===== src/rtl/agc_timing_pkg.sv =====
// Shared timing definitions for the AGC control-section timer and its monitor:
// FSM state encoding, error codes and time-pulse indices.
package agc_timing_pkg;

  localparam int TP_W = 12;

  localparam logic [1:0] ST_IDLE  = 2'd0;
  localparam logic [1:0] ST_SYNC  = 2'd1;
  localparam logic [1:0] ST_TRACK = 2'd2;
  localparam logic [1:0] ST_FAULT = 2'd3;

  localparam logic [1:0] ERR_NONE  = 2'd0;
  localparam logic [1:0] ERR_SEQ   = 2'd1;
  localparam logic [1:0] ERR_MULTI = 2'd2;
  localparam logic [1:0] ERR_STALL = 2'd3;

  localparam logic [3:0] T01_IDX = 4'd0;
  localparam logic [3:0] T02_IDX = 4'd1;
  localparam logic [3:0] T03_IDX = 4'd2;
  localparam logic [3:0] T04_IDX = 4'd3;
  localparam logic [3:0] T05_IDX = 4'd4;
  localparam logic [3:0] T06_IDX = 4'd5;
  localparam logic [3:0] T07_IDX = 4'd6;
  localparam logic [3:0] T08_IDX = 4'd7;
  localparam logic [3:0] T09_IDX = 4'd8;
  localparam logic [3:0] T10_IDX = 4'd9;
  localparam logic [3:0] T11_IDX = 4'd10;
  localparam logic [3:0] T12_IDX = 4'd11;

  // Successor pulse in the T01..T12 ring.
  function automatic logic [3:0] next_tidx(input logic [3:0] i);
    return (i == T12_IDX) ? T01_IDX : i + 4'd1;
  endfunction

endpackage


===== src/rtl/tpulse_encode.sv =====
// Combinational classifier for the one-hot time-pulse bus: lowest set index,
// plus exactly-one / more-than-one / none flags.
module tpulse_encode
  import agc_timing_pkg::*;
(
  input  logic [TP_W-1:0] tp,
  output logic [3:0]      idx,
  output logic            valid,
  output logic            multi,
  output logic            zero
);

  logic [3:0] ones;

  always_comb begin
    idx  = '0;
    ones = '0;
    for (int i = TP_W - 1; i >= 0; i--) begin
      if (tp[i]) idx = 4'(i);
      ones = ones + {3'b000, tp[i]};
    end
    valid = (ones == 4'd1);
    multi = (ones > 4'd1);
    zero  = (ones == 4'd0);
  end

endmodule


===== src/rtl/tpulse_monitor.sv =====
// Watches the timer's T01..T12 pulse sequence, flags sequence/overlap/stall
// faults, counts memory cycles and requests a GOJ1 restart on a fault.
module tpulse_monitor
  import agc_timing_pkg::*;
#(
  parameter int STALL_MAX = 32,
  parameter int GAP_MAX   = 4,
  parameter int GOJ_WIDTH = 4
) (
  input  logic        CLOCK,
  input  logic        SIM_RST_n,
  input  logic [11:0] TPULSE,
  input  logic        GOJAM,
  input  logic        STOP,
  input  logic        TERR_CLR,
  output logic        IN_SYNC,
  output logic [15:0] MCT_CNT,
  output logic        TERR,
  output logic [1:0]  ERR_CODE,
  output logic        GOJ1_REQ
);

  localparam int CNT_MAX = ((STALL_MAX > GAP_MAX) ? STALL_MAX : GAP_MAX) + 1;
  localparam int CNT_W   = $clog2(CNT_MAX + 1);
  localparam int GOJ_W   = $clog2(GOJ_WIDTH + 1);

  localparam logic [CNT_W-1:0] CNT_SAT   = CNT_W'(CNT_MAX);
  localparam logic [CNT_W-1:0] STALL_LIM = CNT_W'(STALL_MAX - 1);
  localparam logic [CNT_W-1:0] GAP_LIM   = CNT_W'(GAP_MAX - 1);
  localparam logic [GOJ_W-1:0] GOJ_END   = GOJ_W'(GOJ_WIDTH);

  // Symbols beyond T12 so "no pulse" and "overlap" runs are counted apart from real pulses.
  localparam logic [3:0] SYM_ZERO  = 4'd12;
  localparam logic [3:0] SYM_MULTI = 4'd13;

  logic [11:0]      tp_q;
  logic [3:0]       idx;
  logic             valid;
  logic             multi;
  logic             zero;

  logic [1:0]       state;
  logic [3:0]       expected;
  logic [3:0]       prev_idx;
  logic [3:0]       last_sym;
  logic [3:0]       sym;
  logic [CNT_W-1:0] hold_cnt;
  logic [CNT_W-1:0] hold_nxt;
  logic [GOJ_W-1:0] goj_cnt;
  logic             same;
  logic             hold_err;
  logic             restart;
  logic             err_now;
  logic [1:0]       err_sel;

  tpulse_encode u_encode (
    .tp    (tp_q),
    .idx   (idx),
    .valid (valid),
    .multi (multi),
    .zero  (zero)
  );

  always_comb begin
    sym      = zero ? SYM_ZERO : (multi ? SYM_MULTI : idx);
    same     = (sym == last_sym);
    hold_nxt = '0;
    if (same) hold_nxt = (hold_cnt == CNT_SAT) ? hold_cnt : hold_cnt + CNT_W'(1);
    // hold_cnt is one less than the run length, so these fire on run = limit + 1.
    hold_err = same && ((valid && hold_cnt >= STALL_LIM) || (zero && hold_cnt >= GAP_LIM));
    err_sel  = ERR_NONE;
    if (multi)                                              err_sel = ERR_MULTI;
    else if (valid && idx != prev_idx && idx != expected)   err_sel = ERR_SEQ;
    else if (hold_err)                                      err_sel = ERR_STALL;
    restart  = GOJAM | STOP;
    err_now  = (state == ST_TRACK) && !restart && (err_sel != ERR_NONE);
  end

  always_ff @(posedge CLOCK or negedge SIM_RST_n) begin
    if (!SIM_RST_n) begin
      tp_q     <= '0;
      state    <= ST_IDLE;
      expected <= T02_IDX;
      prev_idx <= T01_IDX;
      last_sym <= SYM_ZERO;
      hold_cnt <= '0;
      goj_cnt  <= '0;
      IN_SYNC  <= 1'b0;
      MCT_CNT  <= '0;
      TERR     <= 1'b0;
      ERR_CODE <= ERR_NONE;
      GOJ1_REQ <= 1'b0;
    end else begin
      // Stage 0: register the pulse bus
      tp_q     <= TPULSE;
      // Stage 1: sequence tracking on the registered pulses
      last_sym <= sym;
      hold_cnt <= hold_nxt;
      if (restart) begin
        state    <= ST_IDLE;
        IN_SYNC  <= 1'b0;
        GOJ1_REQ <= 1'b0;
      end else begin
        case (state)
          ST_IDLE: state <= ST_SYNC;
          ST_SYNC: begin
            if (valid && idx == T01_IDX) begin
              state    <= ST_TRACK;
              IN_SYNC  <= 1'b1;
              prev_idx <= T01_IDX;
              expected <= next_tidx(T01_IDX);
              hold_cnt <= '0;
            end
          end
          ST_TRACK: begin
            if (err_now) begin
              state    <= ST_FAULT;
              IN_SYNC  <= 1'b0;
              GOJ1_REQ <= 1'b1;
              goj_cnt  <= GOJ_W'(1);
            end else if (valid && idx != prev_idx) begin
              prev_idx <= idx;
              expected <= next_tidx(idx);
              if (prev_idx == T12_IDX && idx == T01_IDX) MCT_CNT <= MCT_CNT + 16'd1;
            end
          end
          ST_FAULT: begin
            if (goj_cnt == GOJ_END) begin
              state    <= ST_SYNC;
              GOJ1_REQ <= 1'b0;
            end else begin
              goj_cnt <= goj_cnt + GOJ_W'(1);
            end
          end
          default: state <= ST_IDLE;
        endcase
      end
      // A fault in the same cycle as a clear wins and records its own code.
      if (err_now) begin
        TERR <= 1'b1;
        if (!TERR || TERR_CLR) ERR_CODE <= err_sel;
      end else if (TERR_CLR) begin
        TERR     <= 1'b0;
        ERR_CODE <= ERR_NONE;
      end
    end
  end

endmodule


===== config.mk =====
export PLATFORM = asap7
export DESIGN_NAME = tpulse_monitor
export DESIGN_NICKNAME = d
export VERILOG_FILES = /design/src/rtl/agc_timing_pkg.sv /design/src/rtl/tpulse_encode.sv /design/src/rtl/tpulse_monitor.sv
export SDC_FILE = /design/constraint.sdc
export NUM_CORES = 1
export LEC_CHECK = 0
export ABC_AREA = 1
export ABC_CLOCK_PERIOD_IN_PS = 540
export BUFFER_PORTS_ARGS = -buffer_cell BUFx2_ASAP7_75t_R
export CAP_MARGIN = 20
export CORE_ASPECT_RATIO = 0.7
export CORE_MARGIN = 1
export CORE_UTILIZATION = 48
export CORNER = BC
export CTS_CLUSTER_DIAMETER = 40
export CTS_CLUSTER_SIZE = 14
export DETAILED_ROUTE_END_ITERATION = 10
export PLACE_DENSITY = 0.7
export RECOVER_POWER = 25
export SYNTH_ARGS = -nofsm -noshare
export SYNTH_HDL_FRONTEND = slang
export SYNTH_SLANG_ARGS = --single-unit

===== constraint.sdc =====
# times in ps, capacitances in fF
create_clock -name CLOCK -period 540 [get_ports CLOCK]
set_input_delay 81 -clock CLOCK [delete_from_list [all_inputs] [get_ports CLOCK]]
set_output_delay 81 -clock CLOCK [all_outputs]
set_load 1 [all_outputs]

==> results.md, run 1 <==
* Status: finished, final reports clean
* Post-route ant nets at 0
* Peak Freq at 1960 MHz
* Crit path capture type: flop
* Fraction of M3 tracks used by global routing at 13.2%
* Number of hold buffers added after cts at 0
* Tmin final at 511 ps
* Ordered list of cells on the worst path: FAx1 -> INVx1 -> FAx1 -> FAx1 -> INVx1 -> FAx1 -> NAND2x1 -> NOR2x1 -> OAI21x1 -> NOR2x2 -> AOI21x1 -> NOR2x1 -> NAND2x1 -> NOR2x1 -> OAI21x1 -> NOR3x2 -> NOR2x2 -> AOI21x1 -> NOR2x2 -> NAND2x1 -> OAI21x1
* Area Overhead vs Synth at 14.7%
* Cell accounting for the most synthesized area: DFFASRHQNx1_ASAP7_75t_R
* Number of placed I/O pins at 38
* Total negative slack at 0 ps
* Core region area at 108 sq um
* Vias post-DR at 3,333
* Total global-route track usage at 7.01%
* Reg2reg path depth at 21
* Vertical extent of the die at 10.8 um
* Portion of the post-synthesis area used by sequential elements at 40.2%
* DRC violation count after routing at 0
* Maximum number of buffers from clock root to sink at 2
* Synth Warn # at 1
* Stage delay of the slowest cell on the critical path at 65 ps
* Average size of a mapped cell at 0.134 sq um
* Slowest-stage cell, CP: DFFASRHQNx1_ASAP7_75t_R
* Count of max-cap constraint violations at 0
* Number of flip-flops and latches in the synthesized netlist at 56
* Clock latency reported for the late side of the worst-skew pair at 45 ps
* Final RePlAce weighted congestion at 0.531
* Worst hold path depth at 1
* Static power due to leakage at 30.7 nW
* Count of H-tree levels built during CTS at 2
* Nets at 514
* Worst slew margin at 44.2%
* Max Slew Vio Count at 0
* Worst endpoint required time at 582 ps
* Flop2flop setup slack at 29 ps
* Beginning of the worst hold path: TPULSE[3]
* Detailed router's first-iteration violation count at 64
* Critical R2R Capture: expected[3]
* Setup repair bufs after CTS at 0
* Count of inserted antenna diode cells at 0
* Overall die area at 157 sq um
* Clock tree from TritonCTS: built
* Power after layout at 0.356 mW
* Number of detailed-routing iterations run before antenna repair at 2
* Fraction of post-synthesis cell area in the top cell type by area at 40.2%
* Most frequent cell on the critical path: FAx1_ASAP7_75t_R
* RSZ-0062 raised after global routing: false
* Root cell of the clock tree: BUFx4_ASAP7_75t_R
* Kind of path behind the tightest hold check: in2reg
* Number of gates given a new drive strength after cts at 0
* Number of clock sinks at 56
* Wire length after detailed routing at 837 um
* Cell count after synthesis at 393
* Global route overflow at 0
* Most used routing layer: M2
* Number of distinct library cell variants in the gate-level netlist after synthesis at 31
* Maximum resistive drop on vdd at 2.08 mV
* Power density relative to cell area at 5880 nW/um^2
* Port Buf Inserts at 37
* Endpoint, Worst Hold: tp_q[3]
* Worst-Margin Slew at 179 ps
* Fill cells at 568
* Final Cycle Share at 94.5%
* CP Data Arrival Time at 552 ps
* Startpoint of the worst-slack reg-to-reg timing path: tp_q[2]
* Final Setup Violations at 0
* Wire length of the first global-routing pass at 1440 um
* Post-Syn Area at 52.8 sq um
* Via density per instance at 5.98
* HPWL after DPL at 682 um
* Setup Crit Path Kind: reg2reg
* Fraction of layout cells with a size suffix above 1 at 21.9%
* Maximum number of pins on one net before global-route repair at 57
* Standard-cell row count at 32
* Kind of launch point of the worst setup path: flop
* Final hold viol count at 0
* Maximum clock skew at final layout at 2.86 ps
* Top post-synthesis cells by area: DFFASRHQNx1_ASAP7_75t_R, OAI21x1_ASAP7_75t_R, NAND2x1_ASAP7_75t_R
* GR Layer Usage M4 at 2.64%
* Effective utilization at floorplan at 49.0%
* Clock slew at the register clock pins of the worst setup and hold paths at 23 ps
* Die width at 14.5 um
* Maximum fanout encountered on the critical timing path at 15
* Number of global-route vias before repair at 3,225
* WL per Instance at 1.50 um
* Global routing M2 resource utilization at 17.1%
* Number of buffers inserted during clock tree synthesis at 5
==> power breakdown <==
part	switching, mW	internal [mW]	total (mW)
registers	0.0181	0.135	0.153
clock network	0.0521	0.0332	0.0853
logic	0.0675	0.0499	0.117
==> through the flow <==
stage / utilization [%] / setup WS (ps) / area (sq um) / instances / hold slack (ps)
6_report: 56.2 / 29.4 / 60.6 / 557 / 32.0
3_3_place_gp: 55.4 / 48.4 / 59.7 / 549 / 38.5
3_5_place_dp: 55.4 / 32.5 / 59.7 / 549 / 38.7
2_1_floorplan: - / 38.7 / 55.2 / 448 / 36.9
4_1_cts: 56.2 / 30.7 / 60.6 / 557 / 31.1
5_1_grt: 56.2 / 2.88 / 60.6 / 557 / 29.1
==> area by class of cell <==
| cell class | instances | area (sq um) | share of cell area [%] |
|---|---|---|---|
| inverters | 85 | 3.78 | 6.23 |
| multi-input cells | 247 | 27.3 | 45.1 |
| tie cells | 56 | 2.45 | 4.04 |
| flip-flops and latches | 56 | 21.2 | 35.0 |
| clock inverters | 2 | 0.175 | 0.289 |
| well taps | 64 | 1.87 | 3.08 |
| clock buffers | 6 | 0.685 | 1.13 |
| repair buffers | 41 | 3.11 | 5.13 |
==> synthesized netlist by cell type <==
cell type and number:
DFFASRHQNx1_ASAP7_75t_R 56, OR4x1_ASAP7_75t_R 1, OAI21x1_ASAP7_75t_R 41, NAND2x1_ASAP7_75t_R 54
NOR2x2_ASAP7_75t_R 5, NAND2x2_ASAP7_75t_R 4, BUFx6f_ASAP7_75t_R 2, NOR3x1_ASAP7_75t_R 7
TIEHIx1_ASAP7_75t_R 1, OR3x1_ASAP7_75t_R 3, INVx2_ASAP7_75t_R 2, INVx3_ASAP7_75t_R 1
AO21x1_ASAP7_75t_R 5, FAx1_ASAP7_75t_R 5, NAND3x1_ASAP7_75t_R 4, OA21x2_ASAP7_75t_R 6
XNOR2x2_ASAP7_75t_R 1, BUFx2_ASAP7_75t_R 1, AND4x1_ASAP7_75t_R 4, AO32x1_ASAP7_75t_R 1
OA211x2_ASAP7_75t_R 3, OR2x2_ASAP7_75t_R 2, NOR2x1_ASAP7_75t_R 35, INVx1_ASAP7_75t_R 82
AND2x2_ASAP7_75t_R 14, XOR2x2_ASAP7_75t_R 20, AOI21x1_ASAP7_75t_R 18, NOR3x2_ASAP7_75t_R 1
AND3x1_ASAP7_75t_R 11, OR5x1_ASAP7_75t_R 2, BUFx3_ASAP7_75t_R 1
==> registers in the layout, summed over array words and instances (netlist names) <==
signal and flops:
tp_q 12, state 2, ERR_CODE 2, MCT_CNT 16, hold_cnt 6, prev_idx 4, GOJ1_REQ 1, last_sym 4
goj_cnt 3, IN_SYNC 1, expected 4, TERR 1
==> cell families (layout without fill, tap and decap cells) <==
logic type      count (synthesis)  after routing  synth area share [%]
simple gates                  147            147                  27.5
compound gates                 74             74                  15.9
buf+inv                        89            134                  8.01
flops                          56             56                  40.2
xor+xnor                       21             21                  6.38
fa+ha+maj                       5              5                  1.93
other cells                     1             56                0.0828
==> worst max path at each step <==
stage / slack [ps] / startpoint / to / depth (start not counted)
floorplan: 39 / tp_q[10] / prev_idx[3] / 20
global placement: 48 / tp_q[2] / expected[3] / 21
detailed placement: 32 / tp_q[2] / expected[3] / 21
CTS: 31 / tp_q[2] / expected[3] / 21
global route: 3 / tp_q[2] / expected[3] / 21
finish: 29 / tp_q[2] / expected[3] / 21
==> cell usage in the layout (no fill, tap or decap), types with 14 or more instances in the layout <==
cell                     instances
AOI21x1_ASAP7_75t_R             18
BUFx2_ASAP7_75t_R               37
INVx1_ASAP7_75t_R               82
NAND2x1_ASAP7_75t_R             54
TIEHIx1_ASAP7_75t_R             56
OAI21x1_ASAP7_75t_R             41
XOR2x2_ASAP7_75t_R              20
AND2x2_ASAP7_75t_R              14
NOR2x1_ASAP7_75t_R              35
DFFASRHQNx1_ASAP7_75t_R         56
==> critical path, delay by kind of cell (launching register included) <==
family / cells / cell delay [ps]
adder cells (fa/ha/maj): 4 / 150
flip-flops: 1 / 65
AO/OA/AOI/OAI: 5 / 89
buffers and inverters: 2 / 27
AND/OR/NAND/NOR: 10 / 165
==> routing by layer <==
layer	wire (um)	part of all wire (%)	up-vias
M7	0	0	-
M6	0	0	0
M5	19	2.3	0
M4	80	9.6	28
M3	386	46	153
M2	350	42	1810
M1	-	-	1342
(Power assumes the default switching activity.)
==> inputs of run 2 (changes only) <==
--- a/config.mk
+++ b/config.mk
@@ -11,12 +11,13 @@
 export CAP_MARGIN = 20
 export CORE_ASPECT_RATIO = 0.7
 export CORE_MARGIN = 1
-export CORE_UTILIZATION = 48
+export CORE_UTILIZATION = 35
 export CORNER = BC
+export CTS_BUF_LIST = BUFx8_ASAP7_75t_R
 export CTS_CLUSTER_DIAMETER = 40
 export CTS_CLUSTER_SIZE = 14
 export DETAILED_ROUTE_END_ITERATION = 10
-export PLACE_DENSITY = 0.7
+export PLACE_DENSITY = 0.55
 export RECOVER_POWER = 25
 export SYNTH_ARGS = -nofsm -noshare
 export SYNTH_HDL_FRONTEND = slang
==> run 2 against run 1 <==
  * Utilization down 14 points
  * Non-clock buffer count unchanged
  * Global-route usage down 1.6 points
  * Sequential power about the same
  * Maximum frequency up 0.83%
  * Worst setup slack better by 4.2 ps
  * First-iteration DRC count down 4.7%
  * Largest cell class unchanged
==> results.md, run 2 (synthesis results as in run 1) <==
* Final hold viol count at 0 (unchanged)
* Kind of launch point of the worst setup path: flop
* Count of inserted antenna diode cells at 0 (unchanged)
* Worst-Margin Slew at 197 ps (+18.4 ps)
* Crit path capture type: flop
* Tmin final at 506 ps (-4.22 ps)
* Standard-cell row count at 37 (+16%)
* Number of detailed-routing iterations run before antenna repair at 3 (+1)
* WL per Instance at 1.53 um (+1.9%)
* Count of max-cap constraint violations at 0 (unchanged)
* Final Setup Violations at 0 (unchanged)
* Global route overflow at 0 (unchanged)
* Clock tree from TritonCTS: built
* Worst slew margin at 38.4% (-5.7 points)
* Vias post-DR at 3,277 (-1.7%)
* Core region area at 146 sq um (+36%)
* Area of the multi-input gates at 27.3 sq um (unchanged)
* Maximum number of buffers from clock root to sink at 2 (unchanged)
* Kind of path behind the tightest hold check: reg2reg
* Vertical extent of the die at 12.3 um (+14%)
* Worst endpoint required time at 566 ps (-16 ps)
* Power density relative to cell area at 6110 nW/um^2 (+3.9%)
* Clock slew at the register clock pins of the worst setup and hold paths at 15 ps (-8 ps)
* Area used by sequential logic in the layout at 21.2 sq um (unchanged)
* Total global-route track usage at 5.42% (-1.6 points)
* HPWL after DPL at 695 um (+1.9%)
* Wire length of the first global-routing pass at 1460 um (+1.7%)
* Effective utilization at floorplan at 36.1% (-13 points)
* Final RePlAce weighted congestion at 0.546 (+2.9%)
* Number of clock sinks at 56 (unchanged)
* Port Buf Inserts at 37 (unchanged)
* Wire length after detailed routing at 868 um (+3.7%)
* Maximum fanout encountered on the critical timing path at 21 (+6)
* DRC violation count after routing at 0 (unchanged)
* Power after layout at 0.373 mW (+4.8%)
* Number of hold buffers added after cts at 0 (unchanged)
* Root cell of the clock tree: BUFx8_ASAP7_75t_R
* Leading cell types in the layout, fill and taps excluded: INVx1_ASAP7_75t_R, DFFASRHQNx1_ASAP7_75t_R, TIEHIx1_ASAP7_75t_R, NAND2x1_ASAP7_75t_R, OAI21x1_ASAP7_75t_R
* Maximum clock skew at final layout at 2.74 ps (-0.115 ps)
* Number of gates given a new drive strength after cts at 0 (unchanged)
* Nets at 514 (unchanged)
* Count of H-tree levels built during CTS at 2 (unchanged)
* Max Slew Vio Count at 0 (unchanged)
* Fraction of layout cells with a size suffix above 1 at 21.9% (unchanged)
* RSZ-0062 raised after global routing: false
* Top reg by flops: MCT_CNT
* Via density per instance at 5.78 (-3.4%)
* Fill cells at 772 (+36%)
* Number of placed I/O pins at 38 (unchanged)
* CP Data Arrival Time at 533 ps (-20 ps)
* Max FFs per register at 16 (unchanged)
* Number of global-route vias before repair at 3,190 (-1.1%)
* Area Overhead vs Synth at 15.7%
* Maximum resistive drop on vdd at 1.74 mV (-16%)
* Status: finished, final reports clean
* Final Cycle Share at 93.8% (-0.78 points)
* Detailed router's first-iteration violation count at 61 (-4.7%)
* Commonest non-fill, non-tap cell in the layout: INVx1_ASAP7_75t_R
* Overall die area at 205 sq um (+31%)
* Peak Freq at 1970 MHz (+0.83%)
* Die width at 16.7 um (+15%)
* Total negative slack at 0 ps (unchanged)
* Setup repair bufs after CTS at 0 (unchanged)
* Clock latency reported for the late side of the worst-skew pair at 39 ps (-6 ps)
* Number of buffers inserted during clock tree synthesis at 5 (unchanged)
* Largest registers: MCT_CNT: 16 flops, tp_q: 12 flops, hold_cnt: 6 flops
* Setup Crit Path Kind: reg2reg
* Post-route ant nets at 0 (unchanged)
* Static power due to leakage at 30.9 nW (+0.50%)
* Maximum number of pins on one net before global-route repair at 57 (unchanged)
[run 2: layout make-up]
cell class / instances / share of cell area (%)
inverters: 85 / 6.18
repair buffers: 41 / 4.99
clock buffers: 5 / 1.43
clock inverters: 3 / 0.453
multi-input cells: 247 / 44.7
flip-flops and latches: 56 / 34.7
tie cells: 56 / 4.01
well taps: 74 / 3.53
[run 2: worst max-delay path, cell delays in order (launching register included)]
cell and delay (ps):
DFFASRHQNx1_ASAP7_75t_R 64, FAx1_ASAP7_75t_R 51, INVx1_ASAP7_75t_R 14, FAx1_ASAP7_75t_R 41, FAx1_ASAP7_75t_R 38, INVx1_ASAP7_75t_R 13, FAx1_ASAP7_75t_R 19, NAND2x1_ASAP7_75t_R 10
NOR2x1_ASAP7_75t_R 14, OAI21x1_ASAP7_75t_R 26, NOR2x2_ASAP7_75t_R 23, AOI21x1_ASAP7_75t_R 11, NOR2x1_ASAP7_75t_R 10, NAND2x1_ASAP7_75t_R 8, NOR2x1_ASAP7_75t_R 9, OAI21x1_ASAP7_75t_R 15
NOR3x2_ASAP7_75t_R 18, NOR3x1_ASAP7_75t_R 23, NAND3x1_ASAP7_75t_R 15, BUFx3_ASAP7_75t_R 34, XOR2x2_ASAP7_75t_R 33
[run 2: worst paths after layout]
check	startpoint	endpoint	slack, ps	cells past startpoint
max in group asynchronous	SIM_RST_n	expected[0]	389	1
min in group asynchronous	SIM_RST_n	expected[3]	78	1
hold / removal	prev_idx[1]	prev_idx[1]	38	1
setup reg to reg	tp_q[2]	MCT_CNT[0]	34	20
hold reg to reg	prev_idx[1]	prev_idx[1]	38	1
setup / recovery	tp_q[2]	MCT_CNT[0]	34	20
[run 2: through the flow]
step | setup slack [ps] | util (%) | instances | hold WS, ps | cell area [sq um]
floorplan | 38.7 | - | 448 | 36.9 | 55.2
global route | 12.1 | 41.8 | 567 | 37.0 | 61.1
global placement | 41.6 | 41.0 | 559 | 38.2 | 60.0
detailed placement | 34.2 | 41.0 | 559 | 38.4 | 60.0
finish | 33.6 | 41.8 | 567 | 38.0 | 61.1
CTS | 30.8 | 41.8 | 567 | 38.4 | 61.1
[run 2: power by group]
group | total [mW] | internal [mW] | switching, mW
registers | 0.154 | 0.136 | 0.0176
logic | 0.118 | 0.0499 | 0.0676
clock network | 0.102 | 0.0461 | 0.0561
[run 2: per-layer routing]
layer	routed length, um	part of all wire (%)	up-vias	global-route usage (%)
M6	0	0	0	0
M7	0	0	-	0
M3	386	44	95	9.75
M2	413	48	1814	13.9
M1	-	-	1340	-
M5	20	2.3	0	1.25
M4	48	5.5	28	1.79
==> inputs of run 3 (changes only) <==
--- a/config.mk
+++ b/config.mk
@@ -5,7 +5,6 @@
 export SDC_FILE = /design/constraint.sdc
 export NUM_CORES = 1
 export LEC_CHECK = 0
-export ABC_AREA = 1
 export ABC_CLOCK_PERIOD_IN_PS = 540
 export BUFFER_PORTS_ARGS = -buffer_cell BUFx2_ASAP7_75t_R
 export CAP_MARGIN = 20
==> run 3 against run 2 <==
  * Count of clock-buffer cells in the layout is 2 higher
  * Clock power rose by 5%
  * Clock skew grew 0.21 ps
  * Worst hold slack improved by 1.2 ps
  * Wire length up 10%
  * Worst setup slack got worse by 2.9 ps
  * Critical path depth shrank 6
  * Register-to-register slack lost 3 ps
  * First-iteration DRC count increased by 13%
==> results.md, run 3 <==
* Worst setup startpoint: tp_q[10]
* Effective utilization at floorplan at 35.6% (-0.51 points)
* Post-Layout Cell Count at 511 (-9.9%)
* Wire length after detailed routing at 955 um (+10%)
* Cell accounting for the most synthesized area: DFFASRHQNx1_ASAP7_75t_R
* Final RePlAce weighted congestion at 0.574 (+5.0%)
* Number of gates given a new drive strength after cts at 0 (unchanged)
* Count of max-cap constraint violations at 0 (unchanged)
* Number of buffers inserted during clock tree synthesis at 5 (unchanged)
* Setup Crit Path Kind: reg2reg
* WL M3 at 410 um (+6.2%)
* Setup repair bufs after CTS at 0 (unchanged)
* RSZ-0062 raised after global routing: false
* Cell types with the highest counts after synthesis: DFFASRHQNx1_ASAP7_75t_R, INVx1_ASAP7_75t_R, NAND2x1_ASAP7_75t_R
* Port Buf Inserts at 37 (unchanged)
* Final Setup Violations at 0 (unchanged)
* Detailed router's first-iteration violation count at 69 (+13%)
* Status: finished, final reports clean
* Largest registers: MCT_CNT: 16 flops, tp_q: 12 flops, hold_cnt: 6 flops
* Beginning of the worst hold path: ERR_CODE[0]
* Worst endpoint required time at 565 ps (about the same)
* Post-route ant nets at 0 (unchanged)
* Root cell of the clock tree: BUFx8_ASAP7_75t_R
* Global route overflow at 0 (unchanged)
* Post-placement cell count at 504 (-9.8%)
* M4 routed WL at 74 um (+54%)
* Kind of launch point of the worst setup path: flop
* GR Layer Usage M4 at 2.32% (+0.54 points)
* Clock tree from TritonCTS: built
* Global routing M2 resource utilization at 16.7% (+2.8 points)
* Wl on M2 at 446 um (+8.0%)
* Area Overhead vs Synth at 14.7%
* Post-Syn Area at 51.1 sq um (-3.2%)
* Most used routing layer: M2
* Wire length of the first global-routing pass at 1590 um (+8.8%)
* Average size of a mapped cell at 0.148 sq um (+9.9%)
* Peak Freq at 1960 MHz (-0.58%)
* Top post-synthesis cells by area: DFFASRHQNx1_ASAP7_75t_R, INVx1_ASAP7_75t_R, XNOR2x2_ASAP7_75t_R
* Maximum clock skew at final layout at 2.95 ps (+0.207 ps)
* Leading cell types in the layout, fill and taps excluded: DFFASRHQNx1_ASAP7_75t_R, TIEHIx1_ASAP7_75t_R, INVx1_ASAP7_75t_R, BUFx2_ASAP7_75t_R, NAND2x1_ASAP7_75t_R
* Top reg by flops: MCT_CNT
* Cell count after synthesis at 346 (-12%)
* Count of H-tree levels built during CTS at 2 (unchanged)
* Final Cycle Share at 94.3% (+0.55 points)
* Number of global-route vias before repair at 3,226 (+1.1%)
* Number of placed I/O pins at 38 (unchanged)
* Cell with the most instances after synthesis: DFFASRHQNx1_ASAP7_75t_R
* Maximum number of pins on one net before global-route repair at 57 (unchanged)
* Vias post-DR at 3,414 (+4.2%)
* Fraction of M3 tracks used by global routing at 10.2% (+0.47 points)
* Fraction of layout cells with a size suffix above 1 at 25.4% (+3.5 points)
* Total global-route track usage at 6.19% (+0.77 points)
* Tmin final at 509 ps (+2.94 ps)
* Worst slew margin at 28.0% (-10 points)
* Standard-cell row count at 37 (unchanged)
* Number of clock sinks at 56 (unchanged)
* DRC violation count after routing at 0 (unchanged)
* Overall die area at 199 sq um (-2.8%)
* Die width at 16.4 um (-1.4%)
* Startpoint of the worst-slack reg-to-reg timing path: tp_q[10]
* Crit path capture type: flop
* Clock slew at the register clock pins of the worst setup and hold paths at 16 ps (about the same)
* Nets at 459 (-11%)
* Maximum fanout encountered on the critical timing path at 18 (-14%)
* Max Slew Vio Count at 0 (unchanged)
* Via density per instance at 6.68 (+16%)
* WL per Instance at 1.87 um (+22%)
* Number of flip-flops and latches in the synthesized netlist at 56 (unchanged)
* Core region area at 143 sq um (-1.8%)
* Fill cells at 692 (-10%)
* Number of hold buffers added after cts at 0 (unchanged)
* Max FFs per register at 16 (unchanged)
* Synth Warn # at 1 (unchanged)
* Kind of path behind the tightest hold check: reg2reg
* Count of inserted antenna diode cells at 0 (unchanged)
* Static power due to leakage at 29.1 nW (-5.7%)
* HPWL after DPL at 753 um (+8.4%)
* Clock latency reported for the late side of the worst-skew pair at 39 ps (about the same)
* Share of flip-flops with an asynchronous set or reset at 100% (unchanged)
* Power density relative to cell area at 5910 nW/um^2 (-3.3%)
* Maximum number of buffers from clock root to sink at 2 (unchanged)
* Fraction of post-synthesis cell area in the top cell type by area at 41.5% (+1.3 points)
* Worst-Margin Slew at 231 ps (+33.5 ps)
* Total negative slack at 0 ps (unchanged)
* Final hold viol count at 0 (unchanged)
* Number of distinct library cell variants in the gate-level netlist after synthesis at 42 (+35%)
* CP Data Arrival Time at 534 ps (+2 ps)
* Dominant synthesized flop cell: DFFASRHQNx1_ASAP7_75t_R
* Portion of the post-synthesis area used by sequential elements at 41.5% (+1.3 points)
* Vertical extent of the die at 12.1 um (-1.4%)
* Maximum resistive drop on vdd at 1.88 mV (+8.0%)
* Number of detailed-routing iterations run before antenna repair at 4 (+1)
==> run 3: changes by cell type after synthesis, moves of 13 or more <==
cell and change:
OAI21x1_ASAP7_75t_R -31, OR3x1_ASAP7_75t_R +13, NOR2x1_ASAP7_75t_R -24, AO21x1_ASAP7_75t_R +14
AOI21x1_ASAP7_75t_R -13, INVx1_ASAP7_75t_R -29, XOR2x2_ASAP7_75t_R -17, NAND2x1_ASAP7_75t_R -34
==> run 3: report_power, final <==
group / switching [mW] / internal, mW / total [mW]
clock: 0.0482 / 0.0587 / 0.107
combinational: 0.0459 / 0.0458 / 0.0917
sequential: 0.0182 / 0.129 / 0.148
==> run 3: through the flow <==
stage          worst slack, ps  total power, mW  hold WS [ps]  instance area, sq um  utilization (%)
2_1_floorplan             59.2            0.228          36.8                  53.5                -
3_3_place_gp              42.1            0.241          38.7                  57.4             40.0
3_5_place_dp              37.2            0.242          40.1                  57.4             40.0
4_1_cts                   33.9            0.350          39.0                  58.6             40.9
5_1_grt                   6.50            0.359          36.2                  58.6             40.9
6_report                  30.7            0.346          39.2                  58.6             40.9
==> run 3: cell type report <==
| cell class | instances | area, sq um | share of cell area [%] |
|---|---|---|---|
| clock buffers | 7 | 1.22 | 2.09 |
| inverters | 53 | 2.32 | 3.95 |
| multi-input cells | 224 | 26.2 | 44.7 |
| flip-flops and latches | 56 | 21.2 | 36.2 |
| well taps | 74 | 2.16 | 3.68 |
| tie cells | 56 | 2.45 | 4.18 |
| repair buffers | 41 | 3.05 | 5.20 |
==> run 3: cell families (layout without fill, tap and decap cells) <==
family,count (synthesis),in the layout,share of synthesized area (%)
buf+inv,65,101,7.10
simple gates,117,117,22.1
xor+xnor,23,23,7.42
flops,56,56,41.5
fa+ha+maj,5,5,2.00
compound gates,79,79,19.8
other cells,1,56,0.0856
==> run 3: worst paths after layout <==
path / to / slack, ps / cells after the start
worst max-delay path: MCT_CNT[14] / 31 / 14
worst min-delay path: ERR_CODE[0] / 39 / 1
worst max register to register: MCT_CNT[14] / 31 / 14
worst min register to register: ERR_CODE[0] / 39 / 1
max in group asynchronous: last_sym[3] / 380 / 1
min in group asynchronous: expected[2] / 68 / 1
==> run 3: layer usage <==
| metal | vias to the layer above | part of all wire [%] |
|---|---|---|
| M1 | 1305 | - |
| M2 | 1936 | 47 |
| M3 | 142 | 43 |
| M4 | 31 | 7.7 |
| M5 | 0 | 2.5 |
| M6 | 0 | 0 |
| M7 | - | 0 |
==> run 3: worst max-delay path: stages, from the launching register on <==
cell                     delay (ps)
DFFASRHQNx1_ASAP7_75t_R          58
XNOR2x2_ASAP7_75t_R              31
FAx1_ASAP7_75t_R                 36
INVx1_ASAP7_75t_R                13
FAx1_ASAP7_75t_R                 42
FAx1_ASAP7_75t_R                 36
INVx1_ASAP7_75t_R                14
FAx1_ASAP7_75t_R                 45
OR5x1_ASAP7_75t_R                42
AO211x2_ASAP7_75t_R              26
XOR2x2_ASAP7_75t_R               29
AND5x2_ASAP7_75t_R               33
AO211x2_ASAP7_75t_R              38
OR5x1_ASAP7_75t_R                25
XNOR2x2_ASAP7_75t_R              21
